<file path="src/rtl/fusion_pkg.sv">
// fusion_blend shared definitions:
// mode codes, unity gain, saturating clamp.
package fusion_pkg;

  typedef logic [1:0] mode_t;

  localparam mode_t MODE_MAXABS = 2'd0;
  localparam mode_t MODE_AVG    = 2'd1;
  localparam mode_t MODE_O_ONLY = 2'd2;
  localparam mode_t MODE_BYPASS = 2'd3;

  localparam int GAIN_UNITY = 4;

  function automatic logic [31:0] sat_clamp(
    input  logic signed [31:0] v,
    input  int unsigned        w,
    output logic               sat
  );
    logic signed [31:0] hi;
    hi = $signed((32'd1 << w) - 32'd1);
    sat = 1'b0;
    sat_clamp = v;
    if (v < 0) begin
      sat = 1'b1;
      sat_clamp = '0;
    end else if (v > hi) begin
      sat = 1'b1;
      sat_clamp = hi;
    end
  endfunction

endpackage

</file>
<file path="src/rtl/fusion_blend_if.sv">
// fusion_blend pixel/stat bundle.
// master drives pixels, slave is the blender.
interface fusion_blend_if #(
  parameter int W      = 8,
  parameter int LUT_W  = 3,
  parameter int GAIN_W = 4,
  parameter int CNT_W  = 24
);
  logic              isync;
  logic              ivalid;
  logic [W-1:0]      idata_g_o;
  logic [W-1:0]      idata_y_o;
  logic [W-1:0]      idata_g_t;
  logic [W-1:0]      idata_y_t;
  logic [1:0]        imode;
  logic [GAIN_W-1:0] igain;
  logic              osync;
  logic              ovalid;
  logic [W-1:0]      odata;
  logic [LUT_W-1:0]  lut_o;
  logic              ostat_valid;
  logic [CNT_W-1:0]  opix_cnt;
  logic [CNT_W-1:0]  osat_cnt;

  modport master (
    output isync, ivalid,
    output idata_g_o, idata_y_o,
    output idata_g_t, idata_y_t,
    output imode, igain,
    input  osync, ovalid, odata, lut_o,
    input  ostat_valid, opix_cnt, osat_cnt
  );

  modport slave (
    input  isync, ivalid,
    input  idata_g_o, idata_y_o,
    input  idata_g_t, idata_y_t,
    input  imode, igain,
    output osync, ovalid, odata, lut_o,
    output ostat_valid, opix_cnt, osat_cnt
  );
endinterface

</file>
<file path="src/rtl/fusion_detail_sel.sv">
// fusion_blend S2: picks or merges the two
// signed details according to the pixel mode.
module fusion_detail_sel
  import fusion_pkg::*;
#(
  parameter int W = 8
) (
  input  logic              iclk,
  input  logic              rst_i,
  input  mode_t             mode,
  input  logic signed [W:0] d_o,
  input  logic signed [W:0] d_t,
  output logic signed [W:0] det
);

  logic signed [W+1:0] sum;
  logic signed [W:0]   mx;
  logic signed [W:0]   mn;
  logic signed [W:0]   sel;
  logic                any_pos;

  assign sum     = {d_o[W], d_o} + {d_t[W], d_t};
  assign mx      = (d_o > d_t) ? d_o : d_t;
  assign mn      = (d_o < d_t) ? d_o : d_t;
  assign any_pos = ~d_o[W] | ~d_t[W];

  // detail choice; ties fall to d_t
  always_comb begin
    sel = d_o;
    unique case (1'b1)
      (mode == MODE_MAXABS): sel = any_pos ? mx : mn;
      (mode == MODE_AVG):    sel = sum[W+1:1];
      (mode == MODE_O_ONLY): sel = d_o;
      default:               sel = d_o;
    endcase
  end

  // S2 register
  always_ff @(posedge iclk or negedge rst_i) begin
    if (!rst_i) det <= '0;
    else        det <= sel;
  end

endmodule

</file>
<file path="src/rtl/fusion_blend.sv">
// fusion_blend top: detail/base fusion, 4-stage
// pipe, sync/valid alignment and frame stats.
module fusion_blend
  import fusion_pkg::*;
#(
  parameter int PIXEL_DATA_W = 8,
  parameter int LUT_W        = 3,
  parameter int GAIN_W       = 4,
  parameter int CNT_W        = 24
) (
  input logic            iclk,
  input logic            rst_i,
  fusion_blend_if.slave  bus
);

  localparam int W  = PIXEL_DATA_W;
  localparam int DW = W + 1;
  localparam int PW = DW + GAIN_W + 1;

  localparam logic [0:0] ST_IDLE  = 1'b0;
  localparam logic [0:0] ST_FRAME = 1'b1;

  logic              isync_q;
  logic              rise_in;
  mode_t             mode_s;
  logic [GAIN_W-1:0] gain_s;
  mode_t             mode_in;
  logic [GAIN_W-1:0] gain_in;

  logic signed [DW-1:0] s1_do;
  logic signed [DW-1:0] s1_dt;
  logic [W-1:0]         s1_base;
  logic [W-1:0]         s1_y;
  mode_t                s1_mode;
  logic [GAIN_W-1:0]    s1_gain;
  logic                 s1_v;
  logic                 s1_s;

  logic signed [DW-1:0] s2_det;
  logic [W-1:0]         s2_base;
  logic [W-1:0]         s2_y;
  mode_t                s2_mode;
  logic [GAIN_W-1:0]    s2_gain;
  logic                 s2_v;
  logic                 s2_s;

  logic signed [PW-1:0] det_x;
  logic signed [PW-1:0] gain_x;
  logic signed [PW-1:0] prod;

  logic signed [PW-1:0] s3_sd;
  logic [W-1:0]         s3_base;
  logic [W-1:0]         s3_y;
  logic [LUT_W-1:0]     s3_lut;
  logic                 s3_byp;
  logic                 s3_v;
  logic                 s3_s;

  logic signed [31:0]   sum32;
  logic [31:0]          clamp_v;
  logic                 clamp_sat;

  logic [W-1:0]         s4_data;
  logic [LUT_W-1:0]     s4_lut;
  logic                 s4_v;
  logic                 s4_s;
  logic                 s4_sat;

  logic [0:0]           st;
  logic                 osync_q;
  logic [CNT_W-1:0]     pix_c;
  logic [CNT_W-1:0]     sat_c;
  logic                 stat_v;
  logic [CNT_W-1:0]     pix_r;
  logic [CNT_W-1:0]     sat_r;

  assign rise_in = bus.isync & ~isync_q;
  assign mode_in = rise_in ? bus.imode : mode_s;
  assign gain_in = rise_in ? bus.igain : gain_s;

  // shadow mode/gain latched at frame start
  always_ff @(posedge iclk or negedge rst_i) begin
    if (!rst_i) begin
      isync_q <= 1'b0;
      mode_s  <= MODE_MAXABS;
      gain_s  <= '0;
    end else begin
      isync_q <= bus.isync;
      if (rise_in) begin
        mode_s <= bus.imode;
        gain_s <= bus.igain;
      end
    end
  end

  // S1: details and averaged base
  always_ff @(posedge iclk or negedge rst_i) begin
    if (!rst_i) begin
      s1_do   <= '0;
      s1_dt   <= '0;
      s1_base <= '0;
      s1_y    <= '0;
      s1_mode <= MODE_MAXABS;
      s1_gain <= '0;
      s1_v    <= 1'b0;
      s1_s    <= 1'b0;
    end else begin
      s1_do   <= $signed({1'b0, bus.idata_y_o})
               - $signed({1'b0, bus.idata_g_o});
      s1_dt   <= $signed({1'b0, bus.idata_y_t})
               - $signed({1'b0, bus.idata_g_t});
      s1_base <= (bus.idata_g_o >> 1)
               + (bus.idata_g_t >> 1);
      s1_y    <= bus.idata_y_o;
      s1_mode <= mode_in;
      s1_gain <= gain_in;
      s1_v    <= bus.ivalid;
      s1_s    <= bus.isync;
    end
  end

  fusion_detail_sel #(
    .W (W)
  ) u_sel (
    .iclk  (iclk),
    .rst_i (rst_i),
    .mode  (s1_mode),
    .d_o   (s1_do),
    .d_t   (s1_dt),
    .det   (s2_det)
  );

  // S2 side-band alongside the detail select
  always_ff @(posedge iclk or negedge rst_i) begin
    if (!rst_i) begin
      s2_base <= '0;
      s2_y    <= '0;
      s2_mode <= MODE_MAXABS;
      s2_gain <= '0;
      s2_v    <= 1'b0;
      s2_s    <= 1'b0;
    end else begin
      s2_base <= s1_base;
      s2_y    <= s1_y;
      s2_mode <= s1_mode;
      s2_gain <= s1_gain;
      s2_v    <= s1_v;
      s2_s    <= s1_s;
    end
  end

  assign det_x  = PW'(s2_det);
  assign gain_x = $signed(PW'(s2_gain));
  assign prod   = det_x * gain_x;

  // S3: detail gain, Q.2 with floor
  always_ff @(posedge iclk or negedge rst_i) begin
    if (!rst_i) begin
      s3_sd   <= '0;
      s3_base <= '0;
      s3_y    <= '0;
      s3_lut  <= '0;
      s3_byp  <= 1'b0;
      s3_v    <= 1'b0;
      s3_s    <= 1'b0;
    end else begin
      s3_sd   <= prod >>> 2;
      s3_base <= s2_base;
      s3_y    <= s2_y;
      s3_lut  <= s2_det[LUT_W-1:0];
      s3_byp  <= (s2_mode == MODE_BYPASS);
      s3_v    <= s2_v;
      s3_s    <= s2_s;
    end
  end

  // S4 sum and clamp to pixel range
  always_comb begin
    sum32 = 32'(s3_sd) + $signed(32'(s3_base));
    clamp_v = sat_clamp(sum32, W, clamp_sat);
  end

  // S4 output register
  always_ff @(posedge iclk or negedge rst_i) begin
    if (!rst_i) begin
      s4_data <= '0;
      s4_lut  <= '0;
      s4_v    <= 1'b0;
      s4_s    <= 1'b0;
      s4_sat  <= 1'b0;
    end else begin
      s4_data <= s3_byp ? s3_y : W'(clamp_v);
      s4_lut  <= s3_lut;
      s4_v    <= s3_v;
      s4_s    <= s3_s;
      s4_sat  <= ~s3_byp & clamp_sat;
    end
  end

  // stats FSM follows the delayed sync
  always_ff @(posedge iclk or negedge rst_i) begin
    if (!rst_i) begin
      st      <= ST_IDLE;
      osync_q <= 1'b0;
      pix_c   <= '0;
      sat_c   <= '0;
      stat_v  <= 1'b0;
      pix_r   <= '0;
      sat_r   <= '0;
    end else begin
      osync_q <= s4_s;
      stat_v  <= 1'b0;
      unique case (st)
        ST_IDLE: begin
          if (s4_s & ~osync_q) begin
            st    <= ST_FRAME;
            pix_c <= CNT_W'(s4_v);
            sat_c <= CNT_W'(s4_v & s4_sat);
          end
        end
        ST_FRAME: begin
          if (!s4_s) begin
            st     <= ST_IDLE;
            pix_r  <= pix_c;
            sat_r  <= sat_c;
            stat_v <= 1'b1;
          end else begin
            if (s4_v && pix_c != '1)
              pix_c <= pix_c + 1'b1;
            if (s4_v && s4_sat && sat_c != '1)
              sat_c <= sat_c + 1'b1;
          end
        end
        default: st <= ST_IDLE;
      endcase
    end
  end

  assign bus.odata       = s4_data;
  assign bus.lut_o       = s4_lut;
  assign bus.ovalid      = s4_v;
  assign bus.osync       = s4_s;
  assign bus.ostat_valid = stat_v;
  assign bus.opix_cnt    = pix_r;
  assign bus.osat_cnt    = sat_r;

endmodule

</file>
<file path="src/flat_wrapper.sv">
// flat-port wrapper written by rule: the top's interface ports become plain ports
module fusion_blend_flat import fusion_pkg::*;
#(
  parameter int PIXEL_DATA_W = 8,
  parameter int LUT_W        = 3,
  parameter int GAIN_W       = 4,
  parameter int CNT_W        = 24
)
  (iclk, rst_i, bus_isync, bus_ivalid, bus_idata_g_o, bus_idata_y_o, bus_idata_g_t, bus_idata_y_t, bus_imode, bus_igain, bus_osync, bus_ovalid, bus_odata, bus_lut_o, bus_ostat_valid, bus_opix_cnt, bus_osat_cnt);
  fusion_blend_if #(.W(8), .LUT_W(LUT_W), .GAIN_W(GAIN_W), .CNT_W(CNT_W)) bus_i ();
  input logic iclk;
  input logic rst_i;
  input wire logic [$bits(bus_i.isync)-1:0] bus_isync;
  input wire logic [$bits(bus_i.ivalid)-1:0] bus_ivalid;
  input wire logic [$bits(bus_i.idata_g_o)-1:0] bus_idata_g_o;
  input wire logic [$bits(bus_i.idata_y_o)-1:0] bus_idata_y_o;
  input wire logic [$bits(bus_i.idata_g_t)-1:0] bus_idata_g_t;
  input wire logic [$bits(bus_i.idata_y_t)-1:0] bus_idata_y_t;
  input wire logic [$bits(bus_i.imode)-1:0] bus_imode;
  input wire logic [$bits(bus_i.igain)-1:0] bus_igain;
  output wire logic [$bits(bus_i.osync)-1:0] bus_osync;
  output wire logic [$bits(bus_i.ovalid)-1:0] bus_ovalid;
  output wire logic [$bits(bus_i.odata)-1:0] bus_odata;
  output wire logic [$bits(bus_i.lut_o)-1:0] bus_lut_o;
  output wire logic [$bits(bus_i.ostat_valid)-1:0] bus_ostat_valid;
  output wire logic [$bits(bus_i.opix_cnt)-1:0] bus_opix_cnt;
  output wire logic [$bits(bus_i.osat_cnt)-1:0] bus_osat_cnt;
  assign bus_i.isync = bus_isync;
  assign bus_i.ivalid = bus_ivalid;
  assign bus_i.idata_g_o = bus_idata_g_o;
  assign bus_i.idata_y_o = bus_idata_y_o;
  assign bus_i.idata_g_t = bus_idata_g_t;
  assign bus_i.idata_y_t = bus_idata_y_t;
  assign bus_i.imode = bus_imode;
  assign bus_i.igain = bus_igain;
  assign bus_osync = bus_i.osync;
  assign bus_ovalid = bus_i.ovalid;
  assign bus_odata = bus_i.odata;
  assign bus_lut_o = bus_i.lut_o;
  assign bus_ostat_valid = bus_i.ostat_valid;
  assign bus_opix_cnt = bus_i.opix_cnt;
  assign bus_osat_cnt = bus_i.osat_cnt;
  fusion_blend #(.PIXEL_DATA_W(PIXEL_DATA_W), .LUT_W(LUT_W), .GAIN_W(GAIN_W), .CNT_W(CNT_W)) u_core (.iclk(iclk), .rst_i(rst_i), .bus(bus_i));
endmodule
</file>
<file path="config.mk">
export PLATFORM = asap7
export DESIGN_NAME = fusion_blend_flat
export DESIGN_NICKNAME = d
export VERILOG_FILES = /design/src/rtl/fusion_pkg.sv /design/src/rtl/fusion_blend_if.sv /design/src/rtl/fusion_detail_sel.sv /design/src/rtl/fusion_blend.sv /design/src/flat_wrapper.sv
export SDC_FILE = /design/constraint.sdc
export NUM_CORES = 1
export LEC_CHECK = 0
export BUFFER_PORTS_ARGS = -buffer_cell BUFx2_ASAP7_75t_R
export CAP_MARGIN = 20
export CORE_MARGIN = 1
export CORE_UTILIZATION = 44
export CORNER = BC
export CTS_BUF_LIST = BUFx8_ASAP7_75t_R
export DETAILED_ROUTE_END_ITERATION = 10
export GPL_TIMING_DRIVEN = 0
export PLACE_DENSITY_LB_ADDON = 0.05
export SLEW_MARGIN = 10
export SYNTH_ARGS = -nofsm -noshare
export SYNTH_HDL_FRONTEND = slang
export SYNTH_SLANG_ARGS = --single-unit
</file>
<file path="constraint.sdc">
# times in ps, capacitances in fF
create_clock -name iclk -period 920 [get_ports iclk]
set_clock_uncertainty 5 [all_clocks]
set_input_delay 46 -clock iclk [delete_from_list [all_inputs] [get_ports iclk]]
set_output_delay 46 -clock iclk [all_outputs]
set_load 5 [all_outputs]
</file>
# Word-level counts from Yosys, hierarchy flattened
# Index checks and enable logic that the tools add are counted.
word_totals:
  regBits: 222
  in_bits: 42
  output_inout_bits: 62
  elab_cells: 97
op_classes:
  addsub: 7
  n_mul: 1
  magnitude_cmp: 4
  n_eq_ne: 8
  n_mux: 24
  n_bitwise: 12
  n_reduce_logical: 7
ops:
  columns: ["cell", "count"]
  rows:
  - ["$mux 24", 6]
  - ["$pmux 24 s2", 2]
  - ["$add 24x1->24 const B", 2]
  - ["$ne 24x24->1 const B", 2]
  - ["$mux 9", 3]
  - ["$mux 8", 3]
  - ["$pmux 9 s2", 1]
  - ["$sub 8x8->9", 2]
  - ["$mul 9x5->14", 1]
  - ["$add 12x9->13", 1]
  - ["$gt 13x9->1 const B", 1]
  - ["$lt 13x1->1 const B", 1]
  - ["$add 9x9->10", 1]
  - ["$gt 9x9->1", 1]
  - ["$lt 9x9->1", 1]
  - ["$add 7x7->8", 1]
  - ["$not 1->1", 7]
  - ["$mux 1", 6]
  - ["$reduce_and 3->1", 2]
  - ["$and 1x1->1", 4]
  - ["$mux 4", 1]
  - ["$ne 2x1->1 const B", 2]
  - ["$ne 2x2->1 const B", 2]
  - ["$logic_and 1x1->1", 3]
  - ["7 further kinds", 7]

# Longest topological paths before layout
# Gate-level depths: netlist of the first run.
logic_depth:
  depth_word: 5
  ltp_mapped: 18
  depth_no_buf: 17

# Cells and area by module
# Synthesis of the first run repeated with hierarchy kept, for this count alone.
unflattened:
  hier_cells: 1150
  hier_area_um2: 170.834
modules_own_cells:
  columns: ["mod", "n_inst", "cells_each", "area_each_um2"]
  rows:
  - ["fusion_blend", 1, 988, 151.749]
  - ["fusion_detail_sel", 1, 162, 19.085]

# Worst setup path after synthesis of the first run
# OpenSTA, ideal clock, no wires.
synth_timing:
  kind: "flip-flop to flip-flop"
  startpoint: "register u_core.s2_gain[2]"
  endpoint: "register u_core.s3_sd[9]"
  setup_time_ps: 14.7
  arrival_time_ps: 425.8
  t_required_ps: 900.3
  setup_slack_ps: 474.5
  path_stages_with_launch: 17
  path_buffers: 2
  path_cell_list: "DFFASRHQNx1 -> BUFx2 -> BUFx2 -> NOR2x1 -> XNOR2x2 -> FAx1 -> INVx1 -> FAx1 -> INVx1 -> FAx1 -> MAJx2 -> MAJx2 -> MAJx2 -> MAJx2 -> MAJx2 -> MAJx2 -> XNOR2x2"
synth_via:
  elab_chain_len: 1
synth_rtl:
  columns: ["item", "line", "rtl"]
  rows:
  - ["start: declaration", "fusion_blend.sv:43", "logic [GAIN_W-1:0] s2_gain;"]
  - ["start signal: assignment", "fusion_blend.sv:146", "s2_gain <= s1_gain;"]
  - ["$mul 9x5->14", "fusion_blend.sv:154", "assign prod = det_x * gain_x;"]
  - ["named net u_core.prod[11]", "fusion_blend.sv:49", "logic signed [PW-1:0] prod;"]
  - ["end signal: assignment", "fusion_blend.sv:167", "s3_sd <= prod >>> 2;"]
  - ["end: declaration", "fusion_blend.sv:51", "logic signed [PW-1:0] s3_sd;"]
# The timed path passes the listed nets, and every way through them passes these cells.
# A chain may end at the register's enable or synchronous reset.

# Worst setup path after layout of the first run
# Ends and elaborated chain as after synthesis.

==> results of run 1 <==
## state kept, by name (all words and copies together), names as in the netlist, 9 cells and up
name                 count
u_core.bus.opix_cnt     24
u_core.bus.osat_cnt     24
u_core.pix_c            24
u_core.sat_c            24
u_core.s3_sd            11
u_core.s1_do             9
u_core.s1_dt             9
u_core.u_sel.det         9
## cells by family (layout without fill, tap and decap cells)
kind of cell / count (synthesis) / after routing
and+or+nand+nor: 282 / 282
buffers and inverters: 277 / 495
other: 1 / 221
DFF: 221 / 221
AOI/OAI and AO/OA: 193 / 193
adders and majority gates: 67 / 67
xor gates and xnor gates: 61 / 61
## worst max-delay path, delay by kind of cell (launching register included)
kind,cells,cell delay [ps]
xor gates and xnor gates,2,49
adders and majority gates,9,242
buffers and inverters,4,96
DFF,1,52
and+or+nand+nor,1,12
## Yosys cell counts (all sizes together)
library cell and n:
NOR2 36, NAND3 3, NAND2 78, FA 41, OA21 64, AO221 3, OR4 15, OR2 24
OA211 17, AOI211 6, AND3 31, XNOR2 41, AND2 29, AND4 4, NOR3 4, OR3 48
DFFASRHQN 221, OAI21 26, AOI22 5, AOI21 8, MAJ 26, AND5 5, XOR2 20, OA222 1
OR5 5, INV 229, BUF 48, AO222 4, TIEHI 1, OA33 2, OAI22 3, AO21 37
AO31 6, AO22 4, AO211 4, AO32 3
## where the power goes
part	internal [uW]	total, uW	switching, uW
Sequential	381	429	48.4
Clock	157	289	132
Combinational	288	562	274
Total	827	1280	454
## placed cells by master (no fill, tap or decap), types with 6 or more instances in the layout
cell         count
INVx1          233
DFFASRHQNx1    221
TIEHIx1        221
BUFx2          209
NAND2x1         78
OA21x2          64
OR3x1           46
XNOR2x2         41
FAx1            41
NOR2x1          36
AO21x1          36
AND3x1          31
BUFx8           31
AND2x2          29
OAI21x1         26
MAJx2           26
OR2x2           22
XOR2x2          20
OA211x2         17
OR4x1           13
INVx2           10
AOI21x1          8
AOI211x1         6
AO31x2           6
## path summary, 6_finish.rpt
| check | depth (start not counted) | slack [ps] | endpoint | start |
|---|---|---|---|---|
| setup / recovery | 16 | 444 | u_core.s3_sd[9]$_DFF_PN0_ | u_core.s2_gain[2]$_DFF_PN0_ |
| hold / removal | 3 | 5 | u_core.s1_y[0]$_DFF_PN0_ | bus_idata_y_o[0] |
| setup reg to reg | 16 | 444 | u_core.s3_sd[9]$_DFF_PN0_ | u_core.s2_gain[2]$_DFF_PN0_ |
| hold reg to reg | 1 | 24 | u_core.s3_base[7]$_DFF_PN0_ | u_core.s2_base[7]$_DFF_PN0_ |
| max in group asynchronous | 6 | 755 | u_core.s1_do[5]$_DFF_PN0_ | rst_i |
| min in group asynchronous | 3 | 11 | u_core.bus.opix_cnt[22]$_DFFE_PN0P_ | rst_i |
## area by class of cell
type,instances,area (um^2),share of cell area
sequential,221,83.8,0.416
multi-input combinational,603,70.3,0.349
timing repair buffer,170,13.2,0.0655
inverter,229,10.0,0.0498
tie,221,9.67,0.0480
clock buffer,31,5.42,0.0269
tap,144,4.20,0.0209
buffer,48,3.69,0.0183
clock inverter,17,0.991,0.00493
## routing by layer
layer  vias to the layer above  part of all wire
M2                        5913              0.36
M1                        4030                 -
M4                          82             0.059
M3                         333              0.55
M6                           0                 0
M5                           0             0.028
M7                           -                 0
## through the flow
stage | area, um^2 | util
after global routing | 201 | 0.531
after floorplan | 177 | -
final | 201 | 0.531
after detailed placement | 190 | 0.502
after global placement | 189 | 0.499
after CTS | 201 | 0.531
==> flow_metrics.py, run 1 <==
metrics = {
    "setup_path": {
        "path_class": "register to register",
        "cp_max_fo": 10,
        "crit_path_top_delay_cell": "FAx1",
        "max_stage_delay_ps": 57,
        "cp_data_required_time_ps": 962,
        "cp-end-kind": "register",
        "cp_common_cell": "MAJx2",
        "startpoint_type": "register",
        "crit_arrival_ps": 519,
        "path_cells": "BUFx2 -> BUFx2 -> NOR2x1 -> XNOR2x2 -> FAx1 -> INVx1 -> FAx1 -> INVx1 -> FAx1 -> MAJx2 -> MAJx2 -> MAJx2 -> MAJx2 -> MAJx2 -> MAJx2 -> XNOR2x2",
    },
    "grt": {
        "use_m2": 0.165,
        "grt_pass1_vias": 9833,
        "overflow": 0,
        "grt_busiest_layer": "M3",
        "m3_usage": 0.175,
        "grt_pass1_wl_mm": 4.75,
        "grtUsagem4": 0.0190,
        "grt_max_degree": 82,
        "track_usage": 0.0775,
    },
    "placed_design": {
        "pre_cts_ws_ps": 449,
        "dp_cells": 1572,
        "port_buffers": 103,
        "dpl.hpwl_mm": 2.19,
        "gp_routability_congestion": 0.541,
    },
    "yosys": {
        "syn_area_um2": 168,
        "synth_area_leader_cell": "DFFASRHQNx1",
        "ys_types": 44,
        "yosysTopAreaCellShare": 0.499,
        "synth-seq-cells": 221,
        "synth_xor_area_frac": 0.0583,
        "synth_fa_ha_area_frac": 0.0702,
        "syn_inst": 1102,
        "synth_comb_area_leader": "simple AND/OR/NAND/NOR gates",
        "avgSynthCellArea_um2": 0.152,
        "yosysWarningCount": 1,
        "ys_seq_area_frac": 0.499,
        "synthSimpleGateAreaFrac": 0.155,
        "synth-compound-area-share": 0.136,
        "netlist_top_cells_area": "DFFASRHQNx1 (50%), INVx1 (6.0%), FAx1 (5.0%), NAND2x1 (4.1%), XNOR2x2 (3.9%)",
    },
    "drt": {
        "dr.pass1.iters": 4,
        "ant_nets": 0,
        "wl_m4_um": 171,
        "wire_per_inst_um": 1.72,
        "drt-m2-wl_mm": 1.05,
        "route.vias.total": 10358,
        "drt_iter0_markers": 229,
        "vias_per_cell": 6.15,
        "wl_mm": 2.90,
        "m3_wirelength_mm": 1.59,
        "drc": 0,
    },
    "cts": {
        "cts-root-buf": "BUFx8",
        "postCtsResizedCells": 0,
        "hold_buffers": 64,
        "clk_latency_ps": 63,
        "cts_buffers": 26,
        "htreeDepth": 1,
        "cts.sinks": 221,
        "clockBufferDepth": 3,
        "postCtsSetupBuffers": 0,
        "cts_tree": "built",
        "clkTransAtPathRegs_ps": 12,
    },
    "job": {
        "cap_violations": 0,
    },
    "sta": {
        "slew_headroom": 0.537,
        "setup_viol": 0,
        "final.setup.tns_ps": 0,
        "fin_ws_ps": 444,
        "period_needed_ps": 476,
        "max_freq_mhz": 2100,
        "worstMarginPinSlew_ps": 148,
        "whs_ps": 5.19,
        "hold_viol": 0,
        "rsz0062_at_grt": "no",
        "period_share": 0.518,
        "report.final.slew_viol_count": 0,
    },
    "floorplanning": {
        "core_area_um2": 379,
        "pin_count": 104,
        "die_x_um": 21.5,
        "die_area_um2": 464,
        "die_h_um": 21.5,
        "row_count": 72,
        "initial_utilization": 0.443,
    },
    "layout": {
        "nets": 1603,
        "syn_to_final_growth_pct": 19.9,
        "instances_no_fill": 1684,
        "diodes": 0,
        "drive_above_1_share": 0.329,
        "nFillCells": 2057,
    },
    "pwr": {
        "vdd_drop_max_mv": 1.79,
        "finalPower_uw": 1280,
        "static-leakage-power_uw": 0.0977,
        "power-per-cell-area_nw_per_um2": 6360,
    },
    "status": {
        "status": "finished clean",
    },
    "min_path": {
        "hp-class": "primary input to register",
    },
}
Note: power is estimated with default switching activity, not from simulation.
==> run 2: changes to the inputs <==
==> constraint.sdc (replaced) <==
# times in ps, capacitances in fF
create_clock -name iclk -period 475 [get_ports iclk]
set_clock_uncertainty 5 [all_clocks]
set_input_delay 23.75 -clock iclk [delete_from_list [all_inputs] [get_ports iclk]]
set_output_delay 23.75 -clock iclk [all_outputs]
set_load 5 [all_outputs]
==> run 2 against run 1 <==
  * Final area up 2.8%
  * Global-route usage up 0.22 points
  * Utilization up 1.5 points
  * Sequential power up 94%
  * Die area unchanged
  * Setup slack worse by 430 ps
  * Total power up 95%
  * Sequential share of layout area down 1.2 points
  * Non-clock buffer count up 78
  * Worst hold slack worse by 0.59 ps
  * Clock power up 94%
  * Critical path type unchanged
  * Critical endpoint unchanged
==> flow_metrics.py, run 2 (synthesis results as in run 1) <==
metrics = {
    "sta": {
        "period_share": 0.977,
        "fin_ws_ps": 11.1,
        "worstMarginPinSlew_ps": 175,
        "period_needed_ps": 464,
        "report.final.slew_viol_count": 0,
        "max_freq_mhz": 2160,
        "hold_viol": 0,
        "setup_viol": 0,
        "slew_headroom": 0.454,
    },
    "setup_path": {
        "cp-end-kind": "register",
        "cp_data_required_time_ps": 517,
        "startpoint_type": "register",
        "path_class": "register to register",
        "crit_path_top_delay_cell": "DFFASRHQNx1",
        "cp_max_fo": 10,
        "cp_common_cell": "MAJx2",
        "crit_arrival_ps": 506,
        "path_cells": "BUFx3 -> NOR2x1 -> XNOR2x2 -> OR3x1 -> INVx1 -> NOR2x1 -> FAx1 -> INVx1 -> FAx1 -> INVx1 -> FAx1 -> MAJx2 -> MAJx2 -> MAJx2 -> MAJx2 -> MAJx2 -> MAJx2 -> XNOR2x2",
        "max_stage_delay_ps": 49,
    },
    "floorplanning": {
        "die_x_um": 21.5,
        "initial_utilization": 0.443,
        "core_area_um2": 379,
        "die_area_um2": 464,
        "pin_count": 104,
        "die_h_um": 21.5,
        "row_count": 72,
    },
    "layout": {
        "layout_commonest_cell": "BUFx2",
        "nets": 1681,
        "syn_to_final_growth_pct": 23.3,
        "fin_util": 0.546,
        "drive_above_1_share": 0.362,
        "final_cell_mix": "BUFx2 (284), INVx1 (233), DFFASRHQNx1 (221), TIEHIx1 (221), NAND2x1 (78)",
        "diodes": 0,
        "instances_no_fill": 1762,
    },
    "drt": {
        "wl_mm": 2.98,
        "route.vias.total": 10791,
        "drt_iter0_markers": 265,
        "drc": 0,
        "ant_nets": 0,
        "vias_per_cell": 6.12,
        "wire_per_inst_um": 1.69,
        "dr.pass1.iters": 4,
    },
    "cts": {
        "cts_buffers": 26,
        "clkTransAtPathRegs_ps": 12,
        "clockBufferDepth": 3,
        "cts-root-buf": "BUFx8",
        "clk_latency_ps": 63,
        "cts.sinks": 221,
        "cts_tree": "built",
        "htreeDepth": 1,
    },
    "grt": {
        "track_usage": 0.0797,
        "grt_max_degree": 82,
        "grt_pass1_wl_mm": 4.91,
        "grt_pass1_vias": 10222,
        "overflow": 0,
    },
    "pwr": {
        "p_comb_frac": 0.444,
        "vdd_drop_max_mv": 3.64,
        "finalPower_uw": 2500,
        "p_sw_frac": 0.354,
        "seq_power_share": 0.333,
        "p_int_uw": 1620,
        "power-per-cell-area_nw_per_um2": 12100,
        "static-leakage-power_uw": 0.101,
        "power_frac_clock": 0.224,
        "p_sw_uw": 885,
    },
    "placed_design": {
        "dpl.hpwl_mm": 2.19,
        "dp_cells": 1572,
        "gp_routability_congestion": 0.541,
        "port_buffers": 103,
        "pre_cts_ws_ps": 3.97,
    },
    "status": {
        "status": "finished clean",
    },
    "min_path": {
        "hp-class": "primary input to register",
    },
    "job": {
        "cap_violations": 0,
    },
}
[run 2: cell types whose count changed in the layout (fill, tap and decap cells not counted)]
| cell | delta |
|---|---|
| BUFx2 | +75 |
| BUFx3 | +3 |
[run 2: through the flow]
stage	hold WS [ps]	cell area, um^2	TNS [ps]
5_1_grt	0.261	207	-0.0119
2_1_floorplan	1.85	177	0
3_3_place_gp	19.9	189	0
3_5_place_dp	19.9	190	0
4_1_cts	0.00725	207	0
6_report	4.59	207	0
[run 2: repair_timing]
| action | 4_1_cts | 5_1_grt |
|---|---|---|
| hold buffers | 139 | 1 |
| gates resized for setup | 0 | 1 |
| endpoints found under the hold margin | 127 | 1 |
| cloned | 0 | 0 |
| endpoints found under the setup margin | 1 | 1 |
| pin swaps | 1 | 1 |
| setup buffers | 0 | 2 |
[run 2: cell type report]
type / instances / area [um^2]
Sequential cell: 221 / 83.8
Inverter: 229 / 10.0
Clock buffer: 31 / 5.42
Timing Repair Buffer: 248 / 18.9
Fill cell: 2008 / 172
Clock inverter: 17 / 0.991
Tie cell: 221 / 9.67
Multi-Input combinational cell: 603 / 70.3
Buffer: 48 / 3.70
Tap cell: 144 / 4.20
[run 2: critical path: cells and delay by family (launching register included)]
kind	cells	cell delay [ps]
xor gates and xnor gates	2	50
adders and majority gates	9	218
buffers and inverters	4	71
DFF	1	49
and+or+nand+nor	3	52
[run 2: final timing paths]
| check | startpoint | to | slack (ps) | depth (start not counted) |
|---|---|---|---|---|
| worst min-delay path | bus_igain[0] | u_core.s1_gain[0]$_DFFE_PN0P_ | 5 | 5 |
| min in group asynchronous | rst_i | u_core.bus.osat_cnt[14]$_DFFE_PN0P_ | 16 | 6 |
| worst max register to register | u_core.s2_gain[2]$_DFF_PN0_ | u_core.s3_sd[9]$_DFF_PN0_ | 11 | 18 |
| max in group asynchronous | rst_i | u_core.s1_do[8]$_DFF_PN0_ | 324 | 8 |
| worst min register to register | u_core.s2_base[7]$_DFF_PN0_ | u_core.s3_base[7]$_DFF_PN0_ | 24 | 1 |
| worst max-delay path | u_core.s2_gain[2]$_DFF_PN0_ | u_core.s3_sd[9]$_DFF_PN0_ | 11 | 18 |
[run 2: power by group through the flow]
stage               clock (uW)  combinational [uW]  sequential, uW
finish                     560                1110             832
global placement             0                1070             852
global route               595                1160             840
detailed placement           0                1080             846
floorplan                    0                 938             829
CTS                        573                1110             834
[run 2: metal layers]
layer / part of all wire / wire length, um / track usage
M6: 0 / 0 / 0
M4: 0.061 / 181 / 0.0186
M5: 0.028 / 83 / 0.0175
M2: 0.36 / 1070 / 0.170
M3: 0.55 / 1640 / 0.181
M7: 0 / 0 / 0
